--- src/rtl/riscv_pkg.sv ---
// Shared definitions for the pipeline memory subsystem.
// Holds the response-owner encoding and the default arbiter parameters.
package riscv_pkg;

  localparam int unsigned XLEN_DEF         = 32;
  localparam int unsigned STARVE_LIMIT_DEF = 4;

  // Who the memory read response in the next cycle belongs to
  typedef enum logic [1:0] {
    OWN_NONE = 2'd0,
    OWN_I    = 2'd1,
    OWN_D    = 2'd2
  } owner_e;

endpackage : riscv_pkg

--- src/rtl/mem_arbiter.sv ---
// mem_arbiter: shares one single-port synchronous-read memory between the
// instruction-fetch port (I, read only) and the load/store port (D).
// D has priority; an I requester denied STARVE_LIMIT consecutive cycles
// gains priority for its next request. A low gnt stalls the requester.
//
// Ports:
//   clk, rst                 clock, synchronous active-high reset
//   i_req/i_addr             fetch request and byte address
//   i_gnt                    fetch accepted this cycle (combinational)
//   i_rvalid/i_rdata         fetch response, cycle after i_gnt
//   d_req/d_we/d_be/d_addr/d_wdata   data request and payload
//   d_gnt                    data access accepted this cycle (combinational)
//   d_rvalid/d_rdata         load response, cycle after d_gnt (loads only)
//   mem_en/we/be/addr/wdata  memory strobe and payload (combinational)
//   mem_rdata                memory read data, cycle after a read strobe
module mem_arbiter
  import riscv_pkg::*;
#(
  parameter int unsigned XLEN         = XLEN_DEF,
  parameter int unsigned STARVE_LIMIT = STARVE_LIMIT_DEF
) (
  input  logic              clk,
  input  logic              rst,
  input  logic              i_req,
  input  logic [XLEN-1:0]   i_addr,
  output logic              i_gnt,
  output logic              i_rvalid,
  output logic [XLEN-1:0]   i_rdata,
  input  logic              d_req,
  input  logic              d_we,
  input  logic [XLEN/8-1:0] d_be,
  input  logic [XLEN-1:0]   d_addr,
  input  logic [XLEN-1:0]   d_wdata,
  output logic              d_gnt,
  output logic              d_rvalid,
  output logic [XLEN-1:0]   d_rdata,
  output logic              mem_en,
  output logic              mem_we,
  output logic [XLEN/8-1:0] mem_be,
  output logic [XLEN-1:0]   mem_addr,
  output logic [XLEN-1:0]   mem_wdata,
  input  logic [XLEN-1:0]   mem_rdata
);

  localparam int unsigned CW = $clog2(STARVE_LIMIT + 1);

  logic [CW-1:0] starve_cnt;
  logic [CW-1:0] starve_nxt;
  owner_e        rsp_owner;
  owner_e        owner_nxt;
  logic          prio_i;
  logic          i_win;
  logic          d_win;

  // Winner selection; nothing is granted while in reset
  always_comb begin
    prio_i = (starve_cnt == CW'(STARVE_LIMIT));
    i_win  = !rst && i_req && (prio_i || !d_req);
    d_win  = !rst && d_req && !i_win;
  end

  assign i_gnt = i_win;
  assign d_gnt = d_win;

  // Memory-side mux; fetches are always full-word reads
  always_comb begin
    mem_en    = 1'b0;
    mem_we    = 1'b0;
    mem_be    = '0;
    mem_addr  = '0;
    mem_wdata = '0;
    if (i_win) begin
      mem_en   = 1'b1;
      mem_be   = '1;
      mem_addr = i_addr;
    end else if (d_win) begin
      mem_en    = 1'b1;
      mem_we    = d_we;
      mem_be    = d_be;
      mem_addr  = d_addr;
      mem_wdata = d_wdata;
    end
  end

  // Next starvation count and next response owner
  always_comb begin
    starve_nxt = '0;
    owner_nxt  = OWN_NONE;
    if (i_req && !i_win) begin
      starve_nxt = prio_i ? starve_cnt : starve_cnt + CW'(1);
    end
    if (i_win) begin
      owner_nxt = OWN_I;
    end else if (d_win && !d_we) begin
      owner_nxt = OWN_D;
    end
  end

  always_ff @(posedge clk) begin
    if (rst) begin
      starve_cnt <= '0;
      rsp_owner  <= OWN_NONE;
    end else begin
      starve_cnt <= starve_nxt;
      rsp_owner  <= owner_nxt;
    end
  end

  // Responses follow the registered owner; a pending response dies in reset
  always_comb begin
    i_rvalid = !rst && (rsp_owner == OWN_I);
    d_rvalid = !rst && (rsp_owner == OWN_D);
    i_rdata  = i_rvalid ? mem_rdata : '0;
    d_rdata  = d_rvalid ? mem_rdata : '0;
  end

endmodule : mem_arbiter

--- config.mk ---
export PLATFORM = ihp-sg13g2
export DESIGN_NAME = mem_arbiter
export DESIGN_NICKNAME = d
export VERILOG_FILES = /design/src/rtl/riscv_pkg.sv /design/src/rtl/mem_arbiter.sv
export SDC_FILE = /design/constraint.sdc
export NUM_CORES = 1
export LEC_CHECK = 0
export BUFFER_PORTS_ARGS = -buffer_cell sg13g2_buf_2
export CORE_MARGIN = 20
export CORE_UTILIZATION = 29
export CTS_CLUSTER_SIZE = 7
export DETAILED_ROUTE_END_ITERATION = 8
export PLACE_DENSITY_LB_ADDON = 0.1
export SLEW_MARGIN = 40
export SYNTH_ARGS = -nofsm -noshare
export SYNTH_HDL_FRONTEND = slang
export SYNTH_SLANG_ARGS = --single-unit
--- constraint.sdc ---
create_clock -name clk -period 0.8 [get_ports clk]
set_input_delay 0 -clock clk [delete_from_list [all_inputs] [get_ports clk]]
set_output_delay 0 -clock clk [all_outputs]
set_load 0.02 [all_outputs]
==> results.json, run 1 <==
{
  "start_util_pct": 31.3,
  "status": "stopped before the end",
  "ys_seq_area_share_pct": 10.5,
  "hpwl_um": 12800,
  "worstEndpointType": "output port",
  "dieHeight_um": 130,
  "worst_endpoint": "mem_addr[0]",
  "htreeDepth": 1,
  "clock_tree.buffer_depth": 2,
  "gp_congestion": 0.615,
  "rows": 22,
  "clock_sinks": 5,
  "ys_seq_elements": 5,
  "cts_made_buffers": 3,
  "place.port_buffers": 274,
  "yosysWarnings": 1,
  "dp_slack_ps": -127,
  "syn_area_sq_um": 2330,
  "cts-root-buf": "buf_4",
  "grt_max_degree": 9,
  "die_x_um": 130,
  "lastStage": "global routing (5_1_grt)",
  "tool.error": "[ERROR DPL-0038] Utilization greater than 100%, impossible to legalize",
  "synth_cells": 246,
  "io_pins": 275,
  "syn_area_per_cell_sq_um": 9.46,
  "synth_cell_types": 20
}
## cells in the mapped netlist
library cell  number  area (sq um)
and2_1            97           880
inv_1             38           207
nand2_1           34           247
o21ai_1           33           299
buf_1              8          58.1
dfrbpq_1           5           245
a21o_1             4          50.8
buf_4              4          58.1
nand2b_1           4          36.3
buf_8              3          70.8
nor2_1             3          21.8
nor2b_1            3          27.2
buf_2              2          18.1
nor3_2             2          32.7
a21oi_1            1          9.07
a21oi_2            1          14.5
mux2_1             1          18.1
nor4_1             1          10.9
tiehi              1          7.26
xnor2_1            1          14.5
## metrics by stage
step	hold slack (ps)	instance area, sq um	util [%]	std cells
after floorplan	52.8	2360	-	250
after global placement	121	5040	67.9	544
after detailed placement	118	5040	67.9	544
after CTS	42.7	6700	90.2	561
## logic make-up after synthesis
group                     after synthesis  synth area share (%)
other                                   1                 0.312
buffers and inverters                  55                  17.7
DFF                                     5                  10.5
and+or+nand+nor                       144                  54.0
xor gates and xnor gates                1                 0.624
muxes                                   1                 0.780
AOI/OAI and AO/OA                      39                  16.1
## timing repair
action,4_1_cts
setup buffers,14
pin swaps,70
endpoints found under the hold margin,1
resized for setup,126
hold buffers,1
setup endpoints to repair,133
==> inputs of run 2 (changes only) <==
--- a/config.mk
+++ b/config.mk
@@ -6,11 +6,10 @@
 export NUM_CORES = 1
 export LEC_CHECK = 0
 export BUFFER_PORTS_ARGS = -buffer_cell sg13g2_buf_2
-export CORE_MARGIN = 20
-export CORE_UTILIZATION = 29
-export CTS_CLUSTER_SIZE = 7
+export CORE_AREA = 20 20 111 114
 export DETAILED_ROUTE_END_ITERATION = 8
-export PLACE_DENSITY_LB_ADDON = 0.1
+export DIE_AREA = 0 0 131 134
+export PLACE_DENSITY_LB_ADDON = 0.15
 export SLEW_MARGIN = 40
 export SYNTH_ARGS = -nofsm -noshare
 export SYNTH_HDL_FRONTEND = slang
==> run 2 against run 1 <==
  * The flow now finishes, with violations (negative setup slack)
  * Synthesized area stayed put
  * Synthesized cell count stayed put
==> results.json, run 2 <==
{
  "status": "finished, violations left",
  "violations": "negative setup slack",
  "end_kind": "output port",
  "wl_per_cell_um": 32.6,
  "ys_seq_area_share_pct": 10.5,
  "synth_top_area_share_pct": 37.8,
  "largest-register": "starve_cnt",
  "synth_cells": 246,
  "grt_max_degree": 9,
  "synth_cell_types": 20,
  "min_path_cells": 3,
  "fin_crit_ps": 1090,
  "grt_pass1_vias": 2611,
  "setup_tns_ps": -22550,
  "post-route-period-util_pct": 136,
  "path_delay_family": "buffers and inverters",
  "drv_cap": 0,
  "cp-start-kind": "register",
  "multi_input_area_sq_um": 1710,
  "htreeDepth": 1,
  "placedInstanceArea_sq_um": 5070,
  "drc_errors": 0,
  "synth_xor_area_share_pct": 0.624,
  "cts_made_buffers": 3,
  "reg_top3": "starve_cnt x3, rsp_owner x2",
  "num_tap_cells": 0,
  "io_pins": 275,
  "maxSlewHeadroom_pct": 90.0,
  "worstPathCellList": "nor2b_1 > a21oi_2 > buf_4 > buf_2 > nand2_1 > o21ai_1 > buf_2",
  "gp_congestion": 0.648,
  "layout-drive-gt1-share_pct": 61.7,
  "fanout_violations": 0,
  "crit_top_cell": "buf_2",
  "overflow": 0,
  "dr_total_vias": 2813,
  "vias_per_cell": 5.08,
  "holdCritStartpoint": "i_req",
  "metal4_usage_pct": 1.62,
  "grt_antenna_before_repair": 0,
  "rrSetupSlack_ps": -40,
  "final_common_cell": "buf_2",
  "worstPathMaxFanout": 8,
  "ys_seq_elements": 5,
  "vdd_drop_max_mv": 16.7,
  "diodes": 0,
  "synth_compound_area_share_pct": 16.1,
  "areaGrowthSynthToFinish_pct": 179,
  "nFillCells": 307,
  "worst_pin_slew_ps": 250,
  "finalClockSkew_ps": 2.64,
  "place.port_buffers": 274,
  "synth_area_leaders": "and2_1 (38%), o21ai_1 (13%), nand2_1 (11%)",
  "synthMostInstantiatedCell": "and2_1",
  "syn_area_per_cell_sq_um": 9.46,
  "die_x_um": 131,
  "synth_area_leader_cell": "and2_1",
  "yosysWarnings": 1,
  "crit_slowest_cell": "dfrbpq_1",
  "firstDrtPassIters": 4,
  "clock_tree.buffer_depth": 2,
  "design.die.area_sq_um": 17600,
  "r2r_end": "rsp_owner[1]",
  "cts-root-buf": "buf_4",
  "hpwl_um": 12500,
  "leakage_uw": 0.218,
  "synthMuxAreaShare_pct": 0.780,
  "dieHeight_um": 134,
  "hold_class": "in -> reg",
  "whs_ps": 41.5,
  "cp_data_arrival_time_ps": 1090,
  "ys.flop_type": "dfrbpq_1",
  "synth-simple-area-share_pct": 54.0,
  "timing.rr.start": "starve_cnt[2]",
  "finalHoldViolCount": 0,
  "synth_comb_area_leader": "simple AND/OR/NAND/NOR gates",
  "largest_reg_flops": 3,
  "start_util_pct": 28.3,
  "rows": 24,
  "wl_um": 18100,
  "grt_pass1_wl_um": 23100,
  "cts_tree": "done",
  "ys_top_cells_by_count": "and2_1 (97), inv_1 (38), nand2_1 (34)",
  "power_density_nw_per_um2": 237,
  "cts.clk_slew.worst_paths_ps": 30,
  "use_metal3_pct": 18.2,
  "rsz0062_at_grt": "yes",
  "fin_ws_ps": -291,
  "syn_area_sq_um": 2330,
  "regArea_sq_um": 249,
  "use_metal2_pct": 33.4,
  "fmax_ghz": 0.917,
  "core_area_sq_um": 8230,
  "grtUsageTotal_pct": 12.7,
  "design_power_total_uw": 1540,
  "crit_path_max_incr_delay_ps": 180,
  "clock_sinks": 5,
  "antenna_left": 0,
  "busiest_layer": "Metal2",
  "maxSlewViolCount": 0,
  "insertion_delay_ps": 160,
  "fin_nets": 692,
  "criticalPathCategory": "reg -> out",
  "path_buf_inv": 3,
  "drt_iter0_markers": 223,
  "holdPathEnd": "starve_cnt[1]",
  "setup_viol_count_final": 138,
  "reg2reg_depth": 5,
  "critical_path_required_ps": 800,
  "final_cell_mix": "buf_2 (214), buf_8 (80), and2_1 (70), inv_1 (36), nand2_1 (34)",
  "stdcell_area_sq_um": 6490
}
[run 2: cell counts after synthesis]
No cell type changed its count.
[run 2: worst max path at each step]
| stage | from | to | depth (start not counted) |
|---|---|---|---|
| 2_1_floorplan | starve_cnt[1] | mem_addr[0] | 6 |
| 4_1_cts | starve_cnt[1] | mem_addr[20] | 7 |
| 5_1_grt | starve_cnt[1] | mem_addr[20] | 7 |
| 6_report | starve_cnt[2] | mem_addr[24] | 7 |
| 3_3_place_gp | starve_cnt[1] | mem_addr[14] | 7 |
| 3_5_place_dp | starve_cnt[2] | mem_addr[20] | 7 |
[run 2: cells by family after synthesis]
family,count (synthesis)
AOI/OAI and AO/OA,39
xor gates and xnor gates,1
buffers and inverters,55
DFF,5
muxes,1
other,1
and+or+nand+nor,144
[run 2: tightest hold or removal path: cells and delay by family]
| family | cells | cell delay, ps |
|---|---|---|
| simple gates | 2 | 100 |
| buf+inv | 1 | 70 |
[run 2: through the flow]
step | setup WS, ps | util, % | cells
floorplan | 1.62 | - | 250
global placement | -23.0 | 61.6 | 542
CTS | -249 | 77.2 | 554
detailed placement | -82.4 | 61.6 | 542
global route | -367 | 78.8 | 554
finish | -291 | 78.8 | 554
[run 2: per-layer routing]
| layer | vias to the layer above | wire [um] |
|---|---|---|
| Metal3 | 153 | 7290 |
| Metal2 | 1312 | 9200 |
| Metal1 | 1348 | - |
| Metal4 | 0 | 1570 |
| Metal5 | - | 0 |
[run 2: timing repair]
| action | 4_1_cts | 5_1_grt |
|---|---|---|
| hold buffers | 1 | 0 |
| hold endpoints to repair | 1 | 0 |
| pin swaps | 66 | 1 |
| setup buffers | 7 | 0 |
| endpoints found under the setup margin | 138 | 139 |
| resized for setup | 92 | 35 |
| cloned | 0 | 0 |
[run 2: where the power goes]
part	internal, uW	switching (uW)
registers	347	3.47
clock network	140	70.8
logic	518	456
total	1010	530
[run 2: layout make-up]
cell class,instances,area share [%]
Clock buffer,3,0.671
Clock inverter,1,0.0839
Inverter,38,3.27
Multi-Input combinational cell,185,26.4
Sequential cell,5,3.83
Tie cell,5,0.559
Timing Repair Buffer,317,65.2
No activity file was read; power rests on OpenSTA's default activity.
==> inputs of run 3 (changes only) <==
--- a/config.mk
+++ b/config.mk
@@ -10,6 +10,7 @@
 export DETAILED_ROUTE_END_ITERATION = 8
 export DIE_AREA = 0 0 131 134
 export PLACE_DENSITY_LB_ADDON = 0.15
+export REMOVE_ABC_BUFFERS = 1
 export SLEW_MARGIN = 40
 export SYNTH_ARGS = -nofsm -noshare
 export SYNTH_HDL_FRONTEND = slang
==> run 3 against run 2 <==
  * The flow still finishes with violations (negative setup slack)
  * Sequential share of layout area down 0.41 points
  * Power up 13%
  * Register-to-register slack better by 30 ps
  * Largest cell class unchanged
  * Largest power group unchanged
==> results.json, run 3 (synthesized netlist as in run 2, its figures left out) <==
{
  "p_int_uw": 1150,
  "worst_pin_slew_ps": 170,
  "maxSlewHeadroom_pct": 93.2,
  "num_tap_cells": 0,
  "crit_start": "starve_cnt[2]",
  "diodes": 0,
  "p_clk_share_pct": 12.3,
  "place.port_buffers": 274,
  "vias_per_cell": 5.27,
  "final_core_util_pct": 89.6,
  "io_pins": 275,
  "final_cell_mix": "buf_2 (188), buf_8 (115), and2_1 (66), inv_1 (36), o21ai_1 (33)",
  "reg_top3": "starve_cnt x3, rsp_owner x2",
  "wl_metal4_um": 971,
  "die_x_um": 131,
  "antenna_left": 0,
  "finalClockSkew_ps": 3.91,
  "clock_sinks": 5,
  "switchingPower_uw": 590,
  "cp_data_arrival_time_ps": 1090,
  "areaGrowthSynthToFinish_pct": 217,
  "fin_crit_ps": 1090,
  "timing.rr.start": "starve_cnt[2]",
  "holdCritStartpoint": "i_req",
  "pwr-share-seq_pct": 20.2,
  "hold_class": "in -> reg",
  "power_density_nw_per_um2": 236,
  "grt_pass1_wl_um": 23900,
  "gp_congestion": 0.682,
  "grt_antenna_before_repair": 0,
  "cp-start-kind": "register",
  "cts_made_buffers": 3,
  "firstDrtPassIters": 5,
  "drt-metal2-wl_um": 9260,
  "drc_errors": 0,
  "design_power_total_uw": 1740,
  "post-route-period-util_pct": 136,
  "insertion_delay_ps": 160,
  "grt_max_degree": 9,
  "min_path_cells": 3,
  "dr_total_vias": 2978,
  "fin_ws_ps": -289,
  "cts_tree": "done",
  "worstPathMaxFanout": 7,
  "largest-register": "starve_cnt",
  "rsz0062_at_grt": "yes",
  "finalHoldViolCount": 0,
  "p_comb_share_pct": 67.5,
  "reg2reg_depth": 5,
  "drv_cap": 0,
  "fanout_violations": 0,
  "leakage_uw": 0.200,
  "fin_cells": 565,
  "crit_path_max_incr_delay_ps": 190,
  "hpwl_um": 13200,
  "route.metal3.wl_um": 10300,
  "dieHeight_um": 134,
  "worstPathCellList": "nor2b_2 > a21oi_2 > buf_2 > buf_8 > buf_16 > and2_1 > buf_8",
  "rows": 24,
  "layout-drive-gt1-share_pct": 65.1,
  "vdd_drop_max_mv": 3.38,
  "dp_slack_ps": -104,
  "wl_per_cell_um": 36.3,
  "core_area_sq_um": 8230,
  "swShare_pct": 33.9,
  "clock_tree.buffer_depth": 2,
  "critical_path_required_ps": 800,
  "crit_top_cell": "buf_8",
  "wl_um": 20500,
  "largest_reg_flops": 3,
  "drt_iter0_markers": 231,
  "design.die.area_sq_um": 17600,
  "criticalPathCategory": "reg -> out",
  "maxSlewViolCount": 0,
  "htreeDepth": 1,
  "overflow": 0,
  "violations": "negative setup slack",
  "cts-root-buf": "buf_4",
  "whs_ps": 35.7,
  "crit_slowest_cell": "dfrbpq_1",
  "grt_pass1_vias": 2677,
  "cts.clk_slew.worst_paths_ps": 30,
  "start_util_pct": 28.3,
  "status": "finished, violations left",
  "grtUsageTotal_pct": 13.1,
  "fmax_ghz": 0.918,
  "final_common_cell": "buf_2",
  "place_inst": 555,
  "end_kind": "output port",
  "fin_nets": 703,
  "setup_viol_count_final": 137
}
## run 3: power by group through the flow
stage / Sequential [uW] / Combinational [uW] / Clock [uW]
floorplan: 351 / 304 / 0
detailed placement: 352 / 804 / 0
global placement: 351 / 792 / 0
finish: 352 / 1170 / 214
global route: 352 / 1220 / 235
CTS: 351 / 978 / 216
## run 3: layout make-up
| type | instances | area, sq um |
|---|---|---|
| clock buffer | 3 | 43.5 |
| clock inverter | 1 | 5.44 |
| fill | 220 | 853 |
| inverter | 38 | 212 |
| multi-input combinational | 185 | 1740 |
| sequential | 5 | 252 |
| tie | 5 | 36.3 |
| timing repair buffer | 328 | 5090 |
## run 3: critical path: cells and delay by family (launching register included)
kind / cells / cell delay [ps]
and+or+nand+nor: 2 / 220
AOI/OAI and AO/OA: 1 / 130
buffers and inverters: 4 / 400
DFF: 1 / 190
## run 3: through the flow
stage          setup TNS (ps)  cell area (sq um)
6_report               -23770               7380
3_5_place_dp            -4130               5120
2_1_floorplan          -42370               2150
5_1_grt                -30480               7380
4_1_cts                -19210               6660
3_3_place_gp            -2830               5120
## run 3: final timing paths
kind	end	slack (ps)
worst max register to register	rsp_owner[1]	-10
worst min-delay path	starve_cnt[1]	40
worst max-delay path	mem_wdata[21]	-290
worst min register to register	starve_cnt[0]	350
## run 3: metal layers
layer | vias to the layer above | global-route usage (%) | part of all wire, %
Metal4 | 2 | 0 | 4.7
Metal5 | - | 0 | 0.0098
Metal1 | 1370 | - | -
Metal2 | 1448 | 29.7 | 45
Metal3 | 158 | 23.3 | 50
## run 3: timing repair
item / in CTS / in global routing
setup buffers: 3 / 3
hold endpoints to repair: 1 / 0
pin swaps: 76 / 22
setup endpoints to repair: 135 / 140
gates resized for setup: 121 / 88
hold buffers: 1 / 0
==> inputs of run 4 (changes only) <==
==> constraint.sdc (replaced) <==
create_clock -name clk -period 1.05 [get_ports clk]
set_input_delay 0 -clock clk [delete_from_list [all_inputs] [get_ports clk]]
set_output_delay 0 -clock clk [all_outputs]
set_load 0.02 [all_outputs]
==> run 4 against run 3 <==
  * The flow now finishes without violations
  * Clock skew down 2.9 ps
  * Power down 37%
  * Clock power down 27%
  * Count of clock-buffer cells in the layout unchanged
  * Largest cell class unchanged
  * Largest power group unchanged
  * Highest routed layer is now Metal4
==> results.json, run 4 (synthesized netlist as in run 2, its figures left out) <==
{
  "status": "finished clean",
  "final_cell_mix": "buf_2 (275), and2_1 (94), inv_1 (38), o21ai_1 (33), nand2_2 (21)",
  "p_int_uw": 725,
  "grt_max_degree": 9,
  "die_x_um": 131,
  "vdd_drop_max_mv": 1.89,
  "power_density_nw_per_um2": 201,
  "criticalPathCategory": "reg -> out",
  "critical_path_required_ps": 1050,
  "wl_um": 14600,
  "multi_input_area_sq_um": 1750,
  "layout-drive-gt1-share_pct": 60.1,
  "p_clk_share_pct": 14.3,
  "finalClockSkew_ps": 1.01,
  "rsz0062_at_grt": "yes",
  "design_power_total_uw": 1100,
  "fanout_violations": 0,
  "grt_pass1_wl_um": 19000,
  "switchingPower_uw": 374,
  "core_area_sq_um": 8230,
  "reg_top3": "starve_cnt x3, rsp_owner x2",
  "largest_reg_flops": 3,
  "grt_antenna_before_repair": 0,
  "grtUsageTotal_pct": 10.4,
  "leakage_uw": 0.226,
  "post-route-period-util_pct": 98.5,
  "cts_made_buffers": 3,
  "hold_class": "in -> reg",
  "vias_per_cell": 4.39,
  "largest-register": "starve_cnt",
  "finalHoldViolCount": 0,
  "grt_pass1_vias": 2394,
  "min_path_cells": 3,
  "drt_iter0_markers": 102,
  "wl_per_cell_um": 26.5,
  "diodes": 0,
  "cts_tree": "done",
  "overflow": 0,
  "maxSlewViolCount": 0,
  "drc_errors": 0,
  "setup_viol_count_final": 0,
  "firstDrtPassIters": 4,
  "end_kind": "output port",
  "worst_pin_slew_ps": 182,
  "reg2reg_depth": 4,
  "rows": 24,
  "start_util_pct": 28.3,
  "fin_crit_ps": 1030,
  "insertion_delay_ps": 160,
  "cp-start-kind": "register",
  "gp_congestion": 0.691,
  "p_comb_share_pct": 61.4,
  "drv_cap": 0,
  "htreeDepth": 1,
  "clock_sinks": 5,
  "pwr-share-seq_pct": 24.3,
  "maxSlewHeadroom_pct": 92.7,
  "fmax_ghz": 0.967,
  "io_pins": 275,
  "design.die.area_sq_um": 17600,
  "hpwl_um": 13100,
  "cp_data_arrival_time_ps": 1030,
  "areaGrowthSynthToFinish_pct": 135,
  "antenna_left": 0,
  "stdcell_area_sq_um": 5470,
  "place_inst": 539,
  "place.port_buffers": 274,
  "cts-root-buf": "buf_4",
  "placedInstanceArea_sq_um": 4930,
  "worstPathMaxFanout": 8,
  "dieHeight_um": 134,
  "dr_total_vias": 2417,
  "swShare_pct": 34.0,
  "final_core_util_pct": 66.4,
  "clock_tree.buffer_depth": 2,
  "final_common_cell": "buf_2",
  "fin_nets": 689,
  "num_tap_cells": 0,
  "regArea_sq_um": 250,
  "nFillCells": 463,
  "cts.clk_slew.worst_paths_ps": 30,
  "fin_cells": 551
}
## run 4: cell types whose count changed in the layout (fill, tap and decap cells not counted), moves of 2 or more
cell	change
buf_1	+8
buf_16	-9
nand2_2	+17
inv_1	+2
buf_2	+87
buf_8	-99
and2_2	-28
inv_2	-2
and2_1	+28
nand2_1	-17
## run 4: per-layer routing
layer	part of all wire [%]	wire (um)	GRT usage, %
Metal5	0	0	0
Metal2	44	6420	21.7
Metal4	0.75	110	0
Metal3	55	8060	19.9
## run 4: what timing repair did
action,in CTS,in global routing
resized for setup,11,54
hold endpoints to repair,1,0
hold buffers,1,0
pin swaps,2,26
endpoints found under the setup margin,66,73
setup buffers,4,4
## run 4: worst max-delay path, stage by stage, from the launching register on
cell and delay [ps]:
dfrbpq_2 200, nand2b_1 80, o21ai_1 90, nand2b_1 80, buf_4 110, buf_2 100, o21ai_1 90, buf_2 120
## run 4: final cells by class
class	instances	share of cell area (%)
timing repair buffer	314	58.1
multi-input combinational	185	32.0
sequential	5	4.58
inverter	38	3.82
clock buffer	3	0.796
tie	5	0.664
clock inverter	1	0.0995
## run 4: stage by stage
stage	setup WS [ps]	hold WS (ps)	setup TNS [ps]
finish	16.0	31.8	0
CTS	-13.6	35.4	-31.2
global route	-59.5	41.9	-1510
global placement	125	125	0
detailed placement	93.5	126	0
floorplan	-290	52.8	-12300
## run 4: worst paths after layout
check / from / end / slack [ps]
worst min register to register: starve_cnt[0] / starve_cnt[0] / 300
worst max register to register: starve_cnt[2] / rsp_owner[1] / 270
worst min-delay path: i_req / starve_cnt[1] / 30
worst max-delay path: starve_cnt[1] / mem_addr[20] / 20
## run 4: power groups by stage
stage / Combinational [uW] / Clock, uW / Sequential [uW]
2_1_floorplan: 232 / 0 / 268
3_3_place_gp: 583 / 0 / 268
3_5_place_dp: 591 / 0 / 268
4_1_cts: 605 / 161 / 266
5_1_grt: 716 / 173 / 267
6_report: 675 / 157 / 267
